**config.mk**
```make
export PLATFORM = ihp-sg13g2
export DESIGN_NAME = serial_frame_deser
export DESIGN_NICKNAME = d
export VERILOG_FILES = /design/src/rtl/serial_frame_deser_pkg.sv /design/src/rtl/sync_fifo.sv /design/src/rtl/serial_frame_deser.sv
export SDC_FILE = /design/constraint.sdc
export NUM_CORES = 1
export LEC_CHECK = 0
export ABC_CLOCK_PERIOD_IN_PS = 1700
export BUFFER_PORTS_ARGS = -buffer_cell sg13g2_buf_2
export CORE_ASPECT_RATIO = 0.8
export CORE_MARGIN = 25
export CORE_UTILIZATION = 50
export DETAILED_ROUTE_END_ITERATION = 7
export PLACE_DENSITY = 0.7
export SYNTH_ARGS = -nofsm -noshare
export SYNTH_HDL_FRONTEND = slang
export SYNTH_HIERARCHICAL = 1
export SYNTH_SLANG_ARGS = --single-unit
```
**constraint.sdc**
```tcl
create_clock -name clk -period 1.7 [get_ports clk]
set_input_delay 0.17 -clock clk [delete_from_list [all_inputs] [get_ports clk]]
set_output_delay 0.17 -clock clk [all_outputs]
set_load 0.01 [all_outputs]
```
**src/rtl/serial_frame_deser_pkg.sv**
```systemverilog
// Shared types and defaults for the serial frame deserializer.
// Holds the FSM state enum, the buffered byte record (frame markers plus
// payload) and the default sync pattern searched for in the bit stream.
package serial_frame_deser_pkg;

  localparam int DEF_DW = 8;
  localparam logic [DEF_DW-1:0] SYNC_DEFAULT = 8'hA5;

  typedef enum logic {
    HUNT = 1'b0,
    DATA = 1'b1
  } state_t;

  // One buffered byte: start/end-of-frame markers travel with the payload
  typedef struct packed {
    logic              sof;
    logic              eof;
    logic [DEF_DW-1:0] data;
  } frame_entry_t;

endpackage

```
**src/rtl/sync_fifo.sv**
```systemverilog
// Small synchronous FIFO used as the deserializer's output buffer.
// Ports:
//   clk, rst_n            - clock, synchronous active-low reset
//   push, push_data       - write request and word
//   pop                   - read request (ignored when empty)
//   pop_data              - head word, forced to 0 while empty
//   full, empty           - occupancy flags
// A push while full is accepted only if a pop happens in the same cycle.
module sync_fifo #(
  parameter int W     = 10,
  parameter int DEPTH = 2
) (
  input  logic         clk,
  input  logic         rst_n,
  input  logic         push,
  input  logic [W-1:0] push_data,
  input  logic         pop,
  output logic [W-1:0] pop_data,
  output logic         full,
  output logic         empty
);

  localparam int AW = (DEPTH > 1) ? $clog2(DEPTH) : 1;

  logic [W-1:0]  mem [DEPTH];
  logic [AW-1:0] wrPtr;
  logic [AW-1:0] rdPtr;
  logic [AW:0]   count;
  logic          doPush;
  logic          doPop;

  assign empty  = (count == '0);
  assign full   = (count == (AW+1)'(DEPTH));
  assign doPop  = pop && !empty;
  assign doPush = push && (!full || doPop);

  // Pointers wrap naturally because the depth is a power of two
  always_ff @(posedge clk) begin
    if (!rst_n) begin
      wrPtr <= '0;
      rdPtr <= '0;
      count <= '0;
    end else begin
      if (doPush) wrPtr <= wrPtr + 1'b1;
      if (doPop)  rdPtr <= rdPtr + 1'b1;
      case ({doPush, doPop})
        2'b10:   count <= count + 1'b1;
        2'b01:   count <= count - 1'b1;
        default: count <= count;
      endcase
    end
  end

  // Storage needs no reset; the head is masked while the FIFO is empty
  always_ff @(posedge clk) begin
    if (doPush) mem[wrPtr] <= push_data;
  end

  assign pop_data = empty ? '0 : mem[rdPtr];

endmodule

```
**src/rtl/serial_frame_deser.sv**
```systemverilog
// Serial frame deserializer: hunts for a bit-aligned sync word in the
// incoming serial stream, then assembles FRAME_LEN MSB-first bytes and
// queues them, tagged with start/end-of-frame, in a small output FIFO.
// Ports:
//   clk, rst_n                 - clock, synchronous active-low reset
//   din, din_en                - serial bit and its qualifier
//   byte_data/sof/eof, valid   - head of the output FIFO
//   byte_ready                 - consumer takes the head byte
//   locked                     - currently assembling a frame
//   overflow                   - sticky: a completed byte was dropped
module serial_frame_deser
  import serial_frame_deser_pkg::*;
#(
  parameter int          DW         = DEF_DW,
  parameter logic [DW-1:0] SYNC     = SYNC_DEFAULT,
  parameter int          FRAME_LEN  = 4,
  parameter int          FIFO_DEPTH = 2
) (
  input  logic          clk,
  input  logic          rst_n,
  input  logic          din,
  input  logic          din_en,
  output logic [DW-1:0] byte_data,
  output logic          byte_valid,
  input  logic          byte_ready,
  output logic          byte_sof,
  output logic          byte_eof,
  output logic          locked,
  output logic          overflow
);

  localparam int BCW = (DW > 1) ? $clog2(DW) : 1;
  localparam logic [BCW-1:0] BIT_LAST  = BCW'(DW - 1);
  localparam logic [7:0]     BYTE_LAST = 8'(FRAME_LEN - 1);

  state_t          state;
  state_t          nextState;
  logic [DW-1:0]   huntReg;
  logic [DW-1:0]   asmReg;
  logic [DW-1:0]   huntNext;
  logic [DW-1:0]   asmNext;
  logic [BCW-1:0]  bitCnt;
  logic [7:0]      byteCnt;
  logic            push;
  logic            lastByte;
  logic            fifoFull;
  logic            fifoEmpty;
  logic [DW+1:0]   headWord;

  assign huntNext = {huntReg[DW-2:0], din};
  assign asmNext  = {asmReg[DW-2:0], din};
  assign lastByte = (byteCnt == BYTE_LAST);

  // Next state and byte-complete strobe; sync is checked on every bit
  always_comb begin
    nextState = state;
    push      = 1'b0;
    case (state)
      HUNT: begin
        if (din_en && huntNext == SYNC) nextState = DATA;
      end
      DATA: begin
        if (din_en && bitCnt == BIT_LAST) begin
          push = 1'b1;
          if (lastByte) nextState = HUNT;
        end
      end
      default: nextState = HUNT;
    endcase
  end

  always_ff @(posedge clk) begin
    if (!rst_n) state <= HUNT;
    else        state <= nextState;
  end

  // Shift registers and counters; counters sit at zero while hunting so a
  // new frame always starts from byte 0, bit 0
  always_ff @(posedge clk) begin
    if (!rst_n) begin
      huntReg <= '0;
      asmReg  <= '0;
      bitCnt  <= '0;
      byteCnt <= '0;
    end else if (din_en) begin
      if (state == HUNT) begin
        huntReg <= huntNext;
        bitCnt  <= '0;
        byteCnt <= '0;
      end else begin
        asmReg <= asmNext;
        if (push) begin
          bitCnt <= '0;
          if (lastByte) begin
            byteCnt <= '0;
            huntReg <= '0;
          end else begin
            byteCnt <= byteCnt + 1'b1;
          end
        end else begin
          bitCnt <= bitCnt + 1'b1;
        end
      end
    end
  end

  // A byte completing while the FIFO is full and not draining is lost
  always_ff @(posedge clk) begin
    if (!rst_n) overflow <= 1'b0;
    else if (push && fifoFull && !(byte_valid && byte_ready)) overflow <= 1'b1;
  end

  sync_fifo #(
    .W     (DW + 2),
    .DEPTH (FIFO_DEPTH)
  ) u_fifo (
    .clk       (clk),
    .rst_n     (rst_n),
    .push      (push),
    .push_data ({(byteCnt == 8'd0), lastByte, asmNext}),
    .pop       (byte_ready),
    .pop_data  (headWord),
    .full      (fifoFull),
    .empty     (fifoEmpty)
  );

  assign byte_valid = !fifoEmpty;
  assign byte_sof   = headWord[DW+1];
  assign byte_eof   = headWord[DW];
  assign byte_data  = headWord[DW-1:0];
  assign locked     = (state == DATA);

endmodule

```
==> flow_results.org, run 1 <==
** Status
- Result of the run :: complete, no violations

** GRT
- Initial antenna violation count :: 0
- Entering global routing, the biggest net connects 9 pins.
- First-pass GRT wire length :: 11.5 mm
- For this run the aggregate overflow at the end of global routing stands at 0.
- The via count of the first global-routing pass came to 1924.
- Overall fraction of global-route tracks in use :: 0.0485

** Synth
- After synthesis the netlist holds a flip-flop and latch count of 52.
- After synthesis, the mean cell area works out to 17.7 sq um.
- Count of cell types in the netlist :: 29
- Total number of yosys warnings :: 4
- The biggest area contributor in the post-synthesis netlist is sg13g2_dfrbpq_1.
- Synthesized-area fraction occupied by xor and xnor cells :: 0.0188
- The share of synthesized area in the top cell type comes to 0.549.
- Cell Area, Synth :: 4640 sq um
- The share of the synthesized area in compound gates (AO/OA/AOI/OAI) is 0.0919.
- Sorting the synthesized cells by area gives the leading types as sg13g2_dfrbpq_1 55%, sg13g2_mux2_1 8.2%, sg13g2_nand2_1 6.4%.
- Synthesized netlist cell count :: 262
- By area, the combinational part of the netlist is dominated by simple AND/OR/NAND/NOR gates.
- Of the total synthesized cell area, the portion taken by AND, OR, NAND and NOR gates is 0.203.
- Mux share of post-synthesis cell area :: 0.0951
- For this run, the register share of the synthesized area comes to 0.549.

** Timing
- The max-fanout violation count is 0.
- Measured against its own limit, the worst slew margin works out to 0.884.
- Peak Freq :: 769 MHz
- At the pin with the least slew margin, the transition time is 0.292 ns.
- Setup total negative slack on the finished layout was measured at 0 ns.
- The final hold violation count is 0.
- Tmin final :: 1.30 ns
- Setup repair after global routing left no endpoint under its margin.
- Across the routed clock network, the largest skew measured is 0.00897 ns.
- In the finished design, the share of the clock period the worst path needs comes to 0.764.
- The number of pins exceeding their max-slew limit in the final report is 0.
- Setup violations remaining at the end of the flow were counted as 0.

** Clock network
- Total number of clock tree sinks :: 52
- Number of buffers created by CTS :: 9
- The number of hold buffers added after CTS was 0.
- Setup bufs post-CTS :: 0
- Clock latency on the worst-skew pair, taken at its later pin, is 0.24 ns.
- Buffer cell driving the clock tree root :: sg13g2_buf_4
- The H-tree generated during clock tree synthesis spans 3 levels.
- Post-CTS sizing :: 0
- In this run the deepest clock path goes through 2 buffers.
- TritonCTS built the clock tree.
- Clock-pin transition on the worst setup and hold timing paths :: 0.05 ns

** Floorplanning
- Top-Level Pins :: 18
- Core ar. :: 8900 sq um
- The floorplan has 22 rows.
- Measured along the x axis, the die boundary spans 158 um.
- The floorplan step defined a die boundary enclosing 21500 sq um.
- For this configuration, the core starts out at a cell density of 0.521.
- Vertical die dimension :: 136 um
- During tapcell insertion the tool placed 0 well taps.

** Flow run
- Number of violations of the max-capacitance limit :: 0

** Power and ir drop
- Power spread over the standard cell area amounts to 407 nW/um^2.
- LEAKAGE :: 242 nW
- PnR Total Power :: 0.00216 W
- Worst vdd rail ir drop :: 0.00299 V

** Worst setup path
- Data arrives at the worst endpoint at 1.41 ns.
- Depth of the critical timing path with buffers and inverters included :: 6
- Class of the most critical setup path :: flop to flop
- Largest stage delay on the critical path :: 0.24 ns
- Together, buffers and inverters on the worst path number 1.
- The kind of cell with the highest combined delay along the critical path is simple AND/OR/NAND/NOR gates.
- In this run the worst path has a maximum fanout of 8.
- Data on the critical path is required at its endpoint by 1.81 ns.
- The slowest stage of the critical path belongs to the cell sg13g2_dfrbpq_1.
- Critical Path, Cell by Cell :: nand3_1, nor2_1, nor2b_1, o21ai_1, buf_2, mux2_1
- Worst Reg2Reg Path Length in Cells :: 6
- Kind of launch point of the worst setup path :: flop
- STA classifies the critical path endpoint as a flop.

** Routing
- Top routing layer used :: Metal4
- Routed wire per std cell :: 20.8 um
- DRC :: 0
- For this block, the initial DRC count from the detailed router was 79.
- Number of vias per cell after detailed routing :: 5.41
- Metal3 wirelength from detailed routing :: 3.36 mm
- Routed vias :: 1867
- After detailed routing, the wire length on Metal2 is 3.76 mm.
- The final layout contains routed wiring with a total length of 7.17 mm.
- Count of antenna-violating nets left after detailed routing :: 0
- First-pass iteration count of the detailed router :: 4
- The routed design uses 51 um of Metal4 wire.

** Cells and area
- The number of antenna diodes in the final layout is 0.
- Layout overhead on the synthesized area :: 14.2%
- Fill cells :: 487
- Of the cells placed in the final design, the portion with a size suffix greater than 1 is 0.0986.
- In the final design database the tool counted 348 nets.
- Measured on the finished design, the core utilization comes to 0.595.

** Placement
- At the end of routability-driven placement, the weighted congestion stood at 0.459.
- Input and output buffers added on the ports amount to 17.
- HPWL after DPL :: 5.41 mm

** Min path
- Hold Crit Class :: input port to flop
- Hold Path Depth :: 3
## report_power, final
part | total (W) | switching, W | internal (W)
combinational | 0.0000437 | 0.0000357 | 0.00000797
clock | 0.000460 | 0.000258 | 0.000202
sequential | 0.00165 | 0.00000119 | 0.00165
## cell usage in the layout, fill, tap and decap left out
cell type,Yosys,final
sg13g2_nor2_1,17,17
sg13g2_mux2_2,3,3
sg13g2_nand2b_1,18,18
sg13g2_xnor2_1,3,3
sg13g2_a221oi_1,1,1
sg13g2_a21oi_1,29,29
sg13g2_nand3b_1,2,2
sg13g2_or3_1,1,1
sg13g2_buf_2,1,19
sg13g2_and2_1,3,3
sg13g2_xor2_1,3,3
sg13g2_buf_4,0,9
sg13g2_nor4_1,3,3
sg13g2_nand2b_2,1,1
sg13g2_a21o_1,2,2
sg13g2_buf_1,7,11
sg13g2_tiehi,2,52
sg13g2_o21ai_1,12,12
sg13g2_and3_1,2,2
sg13g2_mux2_1,21,21
sg13g2_nor4_2,1,1
sg13g2_nor3_1,5,5
sg13g2_nand3_1,9,9
sg13g2_nand2_1,41,41
sg13g2_nor2b_1,2,2
sg13g2_a21oi_2,1,1
sg13g2_nand4_1,5,5
sg13g2_inv_1,13,17
sg13g2_dfrbpq_1,52,52
## metal layers
metal / track usage / vias to the layer above
Metal4: 0 / 0
Metal2: 0.113 / 809
Metal1: - / 1041
Metal5: 0 / -
Metal3: 0.0839 / 17
## cell families after synthesis
family / after synthesis
other: 2
multiplexers: 24
XOR/XNOR: 6
buffers and inverters: 23
AO/OA/AOI/OAI: 45
flip-flops: 52
AND/OR/NAND/NOR: 110
## state kept, by name (all words and copies together), names as in the netlist, named ones only
| name | count |
|---|---|
| locked | 1 |
| u_fifo/wrPtr | 1 |
| huntReg | 7 |
| asmReg | 7 |
| byteCnt | 8 |
| bitCnt | 3 |
| u_fifo/count | 2 |
| u_fifo/rdPtr | 1 |
| overflow | 1 |
| u_fifo/mem | 20 |
## final timing paths
path / slack, ns / end / from
worst max register to register: 0.40 / u_fifo/mem[0][0] / bitCnt[0]
worst min-delay path: 0.13 / huntReg[0] / din
worst min register to register: 0.29 / overflow / overflow
worst max-delay path: 0.40 / u_fifo/mem[0][0] / bitCnt[0]
## cell type report
cell class | instances | area, sq um | share of cell area
Inverter | 13 | 70.8 | 0.0134
Clock buffer | 9 | 131 | 0.0247
Tie cell | 52 | 377 | 0.0712
Clock inverter | 4 | 21.8 | 0.00411
Timing Repair Buffer | 30 | 252 | 0.0476
Sequential cell | 52 | 2550 | 0.481
Multi-Input combinational cell | 185 | 1900 | 0.358
## per-stage QoR
stage          instance area (sq um)  std cells  setup slack (ns)  hold slack [ns]
2_1_floorplan                   5000        312             0.454            0.257
3_3_place_gp                    5150        332             0.469            0.274
3_5_place_dp                    5150        332             0.414            0.278
4_1_cts                         5300        345             0.374            0.114
5_1_grt                         5300        345             0.249            0.126
6_report                        5300        345             0.400            0.134
## synth_stat cells
master / number
sg13g2_a21o_1: 2
sg13g2_a21oi_1: 29
sg13g2_a21oi_2: 1
sg13g2_a221oi_1: 1
sg13g2_and2_1: 3
sg13g2_and3_1: 2
sg13g2_buf_1: 7
sg13g2_buf_2: 1
sg13g2_buf_8: 2
sg13g2_dfrbpq_1: 52
sg13g2_inv_1: 13
sg13g2_mux2_1: 21
sg13g2_mux2_2: 3
sg13g2_nand2_1: 41
sg13g2_nand2b_1: 18
sg13g2_nand2b_2: 1
sg13g2_nand3_1: 9
sg13g2_nand3b_1: 2
sg13g2_nand4_1: 5
sg13g2_nor2_1: 17
sg13g2_nor2b_1: 2
sg13g2_nor3_1: 5
sg13g2_nor4_1: 3
sg13g2_nor4_2: 1
sg13g2_o21ai_1: 12
sg13g2_or3_1: 1
sg13g2_tiehi: 2
sg13g2_xnor2_1: 3
sg13g2_xor2_1: 3
## worst register-to-register path: cells and delay by family (launching register included)
family                 cells  stage delay, ns
buffers and inverters      1            0.18
flip-flops                 1            0.24
multiplexers               1            0.16
AND/OR/NAND/NOR            3            0.50
AO/OA/AOI/OAI              1            0.10
No activity file was read; power rests on OpenSTA's default activity.
==> run 2, diff against run 1 <==
--- a/config.mk
+++ b/config.mk
@@ -5,13 +5,14 @@
 export SDC_FILE = /design/constraint.sdc
 export NUM_CORES = 1
 export LEC_CHECK = 0
-export ABC_CLOCK_PERIOD_IN_PS = 1700
+export ABC_AREA = 1
+export ABC_CLOCK_PERIOD_IN_PS = 1100
 export BUFFER_PORTS_ARGS = -buffer_cell sg13g2_buf_2
 export CORE_ASPECT_RATIO = 0.8
 export CORE_MARGIN = 25
 export CORE_UTILIZATION = 50
 export DETAILED_ROUTE_END_ITERATION = 7
-export PLACE_DENSITY = 0.7
+export PLACE_DENSITY = 0.73
 export SYNTH_ARGS = -nofsm -noshare
 export SYNTH_HDL_FRONTEND = slang
 export SYNTH_HIERARCHICAL = 1
==> constraint.sdc (replaced) <==
create_clock -name clk -period 1.1 [get_ports clk]
set_input_delay 0.11 -clock clk [delete_from_list [all_inputs] [get_ports clk]]
set_output_delay 0.11 -clock clk [all_outputs]
set_load 0.01 [all_outputs]
==> run 2 against run 1 <==
Count of clock-buffer cells in the layout unchanged. Combinational power rose to 6.9 times the previous value. Core utilization up 2.6 points. Critical path type unchanged. Register-to-register slack worse by 0.40 ns. Global-route usage down 0.14 points. Wire length down 1.3%. Via count up 9.3%. Clock skew down 0.0019 ns. Hold slack worse by 0.072 ns. Critical endpoint is now u_fifo/mem[0][2]. Total power up 64%. Die area down 0.44%.
==> flow_results.org, run 2 <==
** Status
- Result of the run :: complete, no violations (unchanged)

** Min path
- Hold Crit Class :: input port to flop (unchanged)
- The startpoint of the most critical hold path was din (unchanged).
- The end point of the most critical hold path is u_fifo/mem[1][0] (was huntReg[0]).
- The cell depth of the worst min-delay path is 3 (unchanged).

** Power and ir drop
- Logic gate share of total power :: 0.085 (was 0.020)
- The share of power burned in registers came to 0.713 (was 0.766).
- The leakage power came to 231 nW (was 242 nW).
- The power density normalized to cell area was 641 nW/um^2 (was 407 nW/um^2).
- Switch share :: 0.173 (was 0.137)
- The peak ir drop on the vdd network is 0.00728 V (was 0.00299 V).
- Clock network power share :: 0.202 (was 0.213)
- PnR Total Power :: 0.00353 W (was 0.00216 W)
- The net switching power of the design came to 0.000612 W (was 0.000295 W).
- The internal power contribution is 0.00292 W (was 0.00186 W).

** Worst setup path
- Critical path startpoint :: bitCnt[2] (was bitCnt[0])
- The reg-to-reg critical path startpoint was bitCnt[2] (was bitCnt[0]).
- Sort of element at the end of the critical path :: flop (unchanged)
- Data arrival time of the critical path :: 1.20 ns (was 1.41 ns)
- R2R Path End :: u_fifo/mem[0][2] (was u_fifo/mem[0][0])
- Endpoint required time on the critical path :: 1.20 ns (was 1.81 ns)
- CP max FO :: 8 (unchanged)
- The length in cells of the worst reg-to-reg path was 10 (was 6).
- Reg2Reg Setup Slack :: 0.004 ns (was 0.40 ns)
- Kind of launch point of the worst setup path :: flop (unchanged)
- The kind of critical path is flop to flop (unchanged).

** Synth
- The main flop type after synthesis is sg13g2_dfrbpq_1 (unchanged).
- The post-synthesis cell area is 4610 sq um (was 4640 sq um).
- The number of synthesis warnings was 4 (unchanged).
- The biggest area consumer among synthesized cells is sg13g2_dfrbpq_1 (unchanged).
- Leading cell types by count after synthesis: 52 x sg13g2_dfrbpq_1, 46 x sg13g2_inv_1, 44 x sg13g2_o21ai_1 (was 52 x sg13g2_dfrbpq_1, 41 x sg13g2_nand2_1, 29 x sg13g2_a21oi_1).
- Fraction of the yosys area taken by sequential cells :: 0.553 (was 0.549)
- The gate count after technology mapping came to 302 (was 262).
- Count of cell types in the netlist :: 23 (was 29)
- Largest cells by area after synthesis :: sg13g2_dfrbpq_1 55%, sg13g2_o21ai_1 8.7%, sg13g2_nand2_1 6.8% (was sg13g2_dfrbpq_1 55%, sg13g2_mux2_1 8.2%, sg13g2_nand2_1 6.4%)
- Post-synthesis area per instance :: 15.3 sq um (was 17.7 sq um)
- Top-count cell post-synth :: sg13g2_dfrbpq_1 (unchanged)
- The number of flip-flops and latches in the synthesized netlist came to 52 (unchanged).
- The fraction of post-synthesis cell area in the top cell type by area was 0.553 (was 0.549).

** Routing
- Final routed wirelength across all metal layers :: 7.08 mm (was 7.17 mm)
- DRC :: 0 (unchanged)
- The routed wirelength normalized by instance count was 17.6 um (was 20.8 um).
- Iteration-0 DRC count of the detailed router :: 150 (was 79)
- Number of vias per cell after detailed routing :: 5.06 (was 5.41)
- The total number of vias was 2040 (was 1867).
- First-pass iteration count of the detailed router :: 4 (unchanged)
- Count of antenna-violating nets left after detailed routing :: 0 (unchanged)

** Floorplanning
- The initial core utilization is 0.520 (was 0.521).
- The number of tap instances is 0 (unchanged).
- The die width was 157 um (was 158 um).
- Core ar. :: 8860 sq um (was 8900 sq um)
- Top-Level Pins :: 18 (unchanged)
- The number of rows in the core area came to 22 (unchanged).
- DIE AREA :: 21400 sq um (was 21500 sq um)
- The die height is 136 um (about the same).

** Placement
- Placer Congestion :: 0.491 (was 0.459)
- The estimated wirelength of the detail-placed design is 5.44 mm (was 5.41 mm).
- The count of input and output buffers was 17 (unchanged).

** Timing
- The relative max-transition margin came to 0.902 (was 0.884).
- Final worst hold slack :: 0.0620 ns (was 0.134 ns)
- Unrepaired setup endpoints after global routing :: true (was false)
- The final hold violation count is 0 (unchanged).
- Pins over their fanout limit :: 0 (unchanged)
- The slew at the pin closest to its max-slew limit is 0.245 ns (was 0.292 ns).
- The maximum achievable frequency came to 913 MHz (was 769 MHz).
- The final number of setup-violating endpoints was 0 (unchanged).
- Clock skew :: 0.00705 ns (was 0.00897 ns)
- The fraction of the cycle the final worst path needs was 0.996 (was 0.764).
- The final period demand of the worst path is 1.10 ns (was 1.30 ns).
- The number of pins exceeding their max-slew limit in the final report is 0 (unchanged).

** Clock network
- Clock latency on the worst-skew pair :: 0.23 ns (was 0.24 ns)
- The register clock-pin slew on the reported worst setup and hold paths is 0.05 ns (about the same).
- Total number of clock tree sinks :: 52 (unchanged)
- Buffer cell driving the clock tree root :: sg13g2_buf_4 (unchanged)
- The number of buffers between clock root and the deepest sink came to 2 (unchanged).
- The number of CTS-inserted buffers was 9 (unchanged).
- Number of H-tree levels :: 3 (unchanged)
- CTS tree :: done (unchanged)

** Cells and area
- The post-synthesis to final-layout area growth was 19.5% (was 14.2%).
- The final net count is 406 (was 348).
- Fraction of layout cells with a size suffix above 1 :: 0.181 (was 0.0986)
- Leading registers by flop count :: u_fifo/mem x20, byteCnt x8 (unchanged)
- Leaving out fill and tap cells, the most frequent cell in the layout is sg13g2_tiehi.
- Max reg flops :: 20 (unchanged)
- Fill cells :: 487 (unchanged)
- The antenna diode count is 0 (unchanged).
- Most flop-heavy register :: u_fifo/mem (unchanged)
- Most used cells in the layout excluding fill and tap cells: 52 x sg13g2_tiehi, 48 x sg13g2_dfrbpq_1, 47 x sg13g2_inv_1 (was 52 x sg13g2_dfrbpq_1, 52 x sg13g2_tiehi, 41 x sg13g2_nand2_1).

** Flow run
- The number of maximum-capacitance constraint violations is 0 (unchanged).

** GRT
- Initial antenna violation count :: 0 (unchanged)
- The overall global routing resource usage is 0.0471 (was 0.0485).
- The largest net degree at the start of global routing is 9 (unchanged).
- The via count of the first global-routing pass came to 2065 (was 1924).
- The first-pass GRT wire length came to 11.4 mm (was 11.5 mm).
- GRT overflow :: 0 (unchanged)
[run 2: cell types whose count changed in the layout (fill, tap and decap cells not counted), sizes merged, moves of 9 or more]
cell,before,now
buf,39,56
mux2,24,0
nand2b,19,1
nand2,41,50
o21ai,12,44
nor2,17,29
nand3,9,22
inv,17,54
[run 2: metrics by stage]
step	setup WS, ns	setup TNS (ns)	instance area (sq um)	std cells	util
4_1_cts	0.000747	0	5390	398	0.608
3_3_place_gp	0.0319	0	5210	385	0.588
2_1_floorplan	0.00278	0	4970	352	-
6_report	0.00423	0	5510	403	0.621
3_5_place_dp	-0.0209	-0.0667	5210	385	0.588
5_1_grt	-0.0906	-1.14	5510	403	0.621
[run 2: power groups by stage]
stage	combinational [W]	sequential [W]	clock, W
finish	0.000300	0.00252	0.000714
global route	0.000343	0.00252	0.000800
global placement	0.000280	0.00255	0
floorplan	0.000163	0.00255	0
CTS	0.000295	0.00252	0.000731
detailed placement	0.000284	0.00255	0
[run 2: kinds of logic after synthesis]
family,Yosys count,share of synthesized area
simple gates,116,0.212
other cells,2,0.00315
flops,52,0.553
buf+inv,59,0.0870
compound gates,73,0.145
[run 2: timing repair]
| action | CTS | global route |
|---|---|---|
| setup buffers | 0 | 5 |
| pin swaps | 0 | 4 |
| gates resized for setup | 6 | 21 |
| cloned | 0 | 0 |
| hold buffers | 0 | 0 |
| setup endpoints to repair | 12 | 31 |
[run 2: metal layers]
metal / routed length, um / global-route usage / vias to the layer above
Metal1: - / - / 1162
Metal2: 3800 / 0.112 / 856
Metal3: 3170 / 0.0798 / 22
Metal4: 109 / 0.000658 / 0
Metal5: 0 / 0 / -
[run 2: cell type report]
type	count	area (sq um)	area share
Inverter	50	292	0.0530
Timing Repair Buffer	47	446	0.0811
Tie cell	52	377	0.0685
Sequential cell	52	2550	0.464
Clock inverter	4	21.8	0.00395
Clock buffer	9	131	0.0237
Multi-Input combinational cell	189	1680	0.306
[run 2: how the worst max path moves through the flow]
| stage | depth (start not counted) | slack [ns] | endpoint |
|---|---|---|---|
| 5_1_grt | 10 | -0.09 | u_fifo/mem[0][1] |
| 3_5_place_dp | 10 | -0.02 | u_fifo/mem[0][9] |
| 4_1_cts | 10 | 0.0007 | u_fifo/mem[1][3] |
| 6_report | 10 | 0.004 | u_fifo/mem[0][2] |
| 2_1_floorplan | 10 | 0.003 | u_fifo/mem[1][9] |
| 3_3_place_gp | 10 | 0.03 | u_fifo/mem[0][9] |
[run 2: worst max-delay path, cell delays in order (launching register included)]
cell,delay [ns]
sg13g2_dfrbpq_1,0.19
sg13g2_nand3_1,0.12
sg13g2_inv_1,0.06
sg13g2_nand2_2,0.06
sg13g2_inv_2,0.03
sg13g2_nor2b_2,0.11
sg13g2_inv_2,0.05
sg13g2_nor2_2,0.14
sg13g2_buf_8,0.13
sg13g2_nand2_2,0.04
sg13g2_o21ai_1,0.04
==> run 3, diff against run 2 <==
--- a/config.mk
+++ b/config.mk
@@ -8,11 +8,13 @@
 export ABC_AREA = 1
 export ABC_CLOCK_PERIOD_IN_PS = 1100
 export BUFFER_PORTS_ARGS = -buffer_cell sg13g2_buf_2
+export CELL_PAD_IN_SITES_DETAIL_PLACEMENT = 1
+export CELL_PAD_IN_SITES_GLOBAL_PLACEMENT = 2
 export CORE_ASPECT_RATIO = 0.8
 export CORE_MARGIN = 25
-export CORE_UTILIZATION = 50
+export CORE_UTILIZATION = 35
 export DETAILED_ROUTE_END_ITERATION = 7
-export PLACE_DENSITY = 0.73
+export PLACE_DENSITY_LB_ADDON = 0.1
 export SYNTH_ARGS = -nofsm -noshare
 export SYNTH_HDL_FRONTEND = slang
 export SYNTH_HIERARCHICAL = 1
==> run 3 against run 2 <==
Sequential share of layout area fell by 0.98 points. Fmax rose by 1.6%. Hold slack improved by 0.0018 ns. Largest cell class unchanged.
==> flow_results.org, run 3 (same netlist as run 2, synthesis figures left out) <==
** Cells and area
- The final net count was 417 (was 406).
- Fill cells :: 902 (was 487)
- Most frequent standard cell in the layout excluding fill and tap cells :: sg13g2_tiehi (unchanged)
- The flip-flop count of the largest register after layout came to 20 (unchanged).
- Fraction of layout cells with a size suffix above 1 :: 0.179 (was 0.181)
- The end-of-flow core utilization is 0.448 (was 0.621).
- Leading registers by flop count :: u_fifo/mem x20, byteCnt x8 (unchanged)
- Most used cells in the layout excluding fill and tap cells :: 52 x sg13g2_tiehi, 49 x sg13g2_dfrbpq_1, 47 x sg13g2_inv_1 (was 52 x sg13g2_tiehi, 48 x sg13g2_dfrbpq_1, 47 x sg13g2_inv_1)
- Layout overhead on the synthesized area :: 22.0% (was 19.5%)
- # diodes :: 0 (unchanged)
- Most flop-heavy register :: u_fifo/mem (unchanged)

** GRT
- The largest net degree at the start of global routing came to 9 (unchanged).
- Initial antenna violation count :: 0 (unchanged)
- The overall global routing resource usage was 0.0423 (was 0.0471).
- The remaining global-route overflow was 0 (unchanged).
- The first-pass GRT wire length was 13.0 mm (was 11.4 mm).
- Vias in the first global route :: 2258 (was 2065)

** Timing
- The number of pins exceeding their max-slew limit in the final report was 0 (unchanged).
- The relative max-transition margin came to 0.913 (was 0.902).
- The final hold violation count was 0 (unchanged).
- Setup-violating endpoint count in the final report :: 0 (unchanged)
- The final period demand of the worst path came to 1.08 ns (was 1.10 ns).
- Fraction of the cycle the final worst path needs :: 0.981 (was 0.996)
- The final clock skew was 0.00601 ns (was 0.00705 ns).
- Worst-case setup margin in the final layout :: 0.0213 ns (was 0.00423 ns)
- Final worst hold slack :: 0.0639 ns (was 0.0620 ns)
- Unrepaired setup endpoints after global routing :: true (unchanged)
- Peak Freq :: 927 MHz (was 913 MHz)
- The aggregate negative setup slack came to 0 ns (unchanged).
- The max-fanout violation count is 0 (unchanged).
- Slew at the pin with the worst max-slew slack :: 0.217 ns (was 0.245 ns)

** Flow run
- Number of violations of the max-capacitance limit :: 0 (unchanged)

** Placement
- The count of input and output buffers came to 17 (unchanged).
- The estimated wirelength of the detail-placed design is 6.24 mm (was 5.44 mm).
- The worst slack after detailed placement came to -0.0135 ns (was -0.0209 ns).
- Placer Congestion :: 0.471 (was 0.491)

** Clock network
- The number of buffers between clock root and the deepest sink came to 2 (unchanged).
- Clock-pin transition on the worst setup and hold timing paths :: 0.05 ns (about the same)
- Number of H-tree levels :: 3 (unchanged)
- The clock tree from TritonCTS was done (unchanged).
- The number of CTS-inserted buffers is 9 (unchanged).
- The clock latency at the later pin of the worst-skew pair is 0.24 ns (was 0.23 ns).
- Hold-fix buffers at CTS :: 0 (unchanged)
- Total number of clock tree sinks :: 52 (unchanged)
- Buffer cell driving the clock tree root :: sg13g2_buf_4 (unchanged)

** Floorplanning
- The area of the die came to 27200 sq um (was 21400 sq um).
- The initial core utilization is 0.367 (was 0.520).
- Vertical die dimension :: 153 um (was 136 um)
- The number of rows in the core area came to 26 (was 22).
- Top-Level Pins :: 18 (unchanged)
- Number of tap cells added at floorplan :: 0 (unchanged)
- The die width came to 178 um (was 157 um).
- Core ar. :: 12500 sq um (was 8860 sq um)

** Worst setup path
- Kind of launch point of the worst setup path :: flop (unchanged)
- Startpoint of the most critical register-to-register path :: bitCnt[0] (was bitCnt[2])
- The peak fanout along the critical path is 4 (was 8).
- The length in cells of the worst reg-to-reg path came to 10 (unchanged).
- Data arrival time of the critical path :: 1.19 ns (was 1.20 ns)
- Class of the most critical setup path :: flop to flop (unchanged)
- The worst flop-to-flop path endpoint is u_fifo/mem[0][4] (was u_fifo/mem[0][2]).
- The type of element capturing the critical path was a flop (unchanged).
- Reg2Reg Setup Slack :: 0.02 ns (was 0.004 ns)
- Endpoint required time on the critical path :: 1.21 ns (was 1.20 ns)

** Routing
- DRC :: 0 (unchanged)
- First-pass iteration count of the detailed router :: 4 (unchanged)
- The total number of vias came to 2074 (was 2040).
- The final routed wirelength across all metal layers came to 8.09 mm (was 7.08 mm).
- Iteration-0 DRC count of the detailed router :: 71 (was 150)
- The vias per cell came to 5.01 (was 5.06).
- Routed wire per std cell :: 19.5 um (was 17.6 um)
- Count of antenna-violating nets left after detailed routing :: 0 (unchanged)

** Min path
- Worst hold path startpoint :: din (unchanged)
- The cell depth of the worst min-delay path is 3 (unchanged).
- The path category of the worst min-delay check was input port to flop (unchanged).
- Hold Path End :: u_fifo/mem[0][0] (was u_fifo/mem[1][0])

** Power and ir drop
- The leakage power was 417 nW (was 231 nW).
- The peak ir drop on the vdd network was 0.00424 V (was 0.00728 V).
- The power density normalized to cell area is 634 nW/um^2 (was 641 nW/um^2).
- PnR Total Power :: 0.00356 W (was 0.00353 W)

** Status
- Result of the run: complete, no violations (unchanged).
[run 3: cell count changes in the layout (fill, tap and decap cells not counted), sizes merged]
| cell | change |
|---|---|
| buf | +11 |
[run 3: metrics by stage]
stage,instances,cell area [sq um]
3_3_place_gp,390,5280
6_report,414,5620
2_1_floorplan,352,4970
5_1_grt,414,5620
4_1_cts,405,5480
3_5_place_dp,390,5280
[run 3: routing by layer]
layer,vias to the layer above,wire length [um],GRT usage
Metal1,1178,-,-
Metal2,883,4070,0.0908
Metal3,13,3950,0.0793
Metal4,0,59,0
Metal5,-,0,0
[run 3: worst max path at each step]
stage,end,from,slack [ns]
CTS,u_fifo/mem[1][9],bitCnt[2],0.002
floorplan,u_fifo/mem[1][9],locked,0.003
global placement,u_fifo/mem[0][9],bitCnt[2],0.03
finish,u_fifo/mem[0][4],bitCnt[0],0.02
detailed placement,u_fifo/mem[0][3],bitCnt[2],-0.01
global route,u_fifo/mem[0][6],bitCnt[0],-0.07
[run 3: cell type report]
class | instances | area, sq um | area share
repair buffers | 58 | 552 | 0.0981
clock buffers | 9 | 131 | 0.0232
multi-input cells | 189 | 1690 | 0.301
inverters | 50 | 292 | 0.0520
tie cells | 52 | 377 | 0.0671
flip-flops and latches | 52 | 2550 | 0.454
clock inverters | 4 | 21.8 | 0.00387
[run 3: worst max-delay path, stage by stage (launching register included)]
cell	delay (ns)
sg13g2_dfrbpq_1	0.19
sg13g2_nand3_1	0.10
sg13g2_inv_1	0.05
sg13g2_nand2_2	0.06
sg13g2_inv_2	0.03
sg13g2_nor2b_2	0.11
sg13g2_inv_2	0.04
sg13g2_nor2_2	0.13
sg13g2_buf_1	0.14
sg13g2_nand2_1	0.06
sg13g2_o21ai_1	0.04
[run 3: report_power, final]
group,total [W],internal (W),switching [W]
Clock,0.000730,0.000313,0.000417
Sequential,0.00252,0.00250,0.0000214
Combinational,0.000317,0.000119,0.000199
[run 3: what timing repair did]
| action | in CTS | in global routing |
|---|---|---|
| setup buffers | 2 | 9 |
| resized for setup | 9 | 17 |
| hold endpoints to repair | 0 | 0 |
| endpoints found under the setup margin | 16 | 36 |
| pin swaps | 1 | 4 |
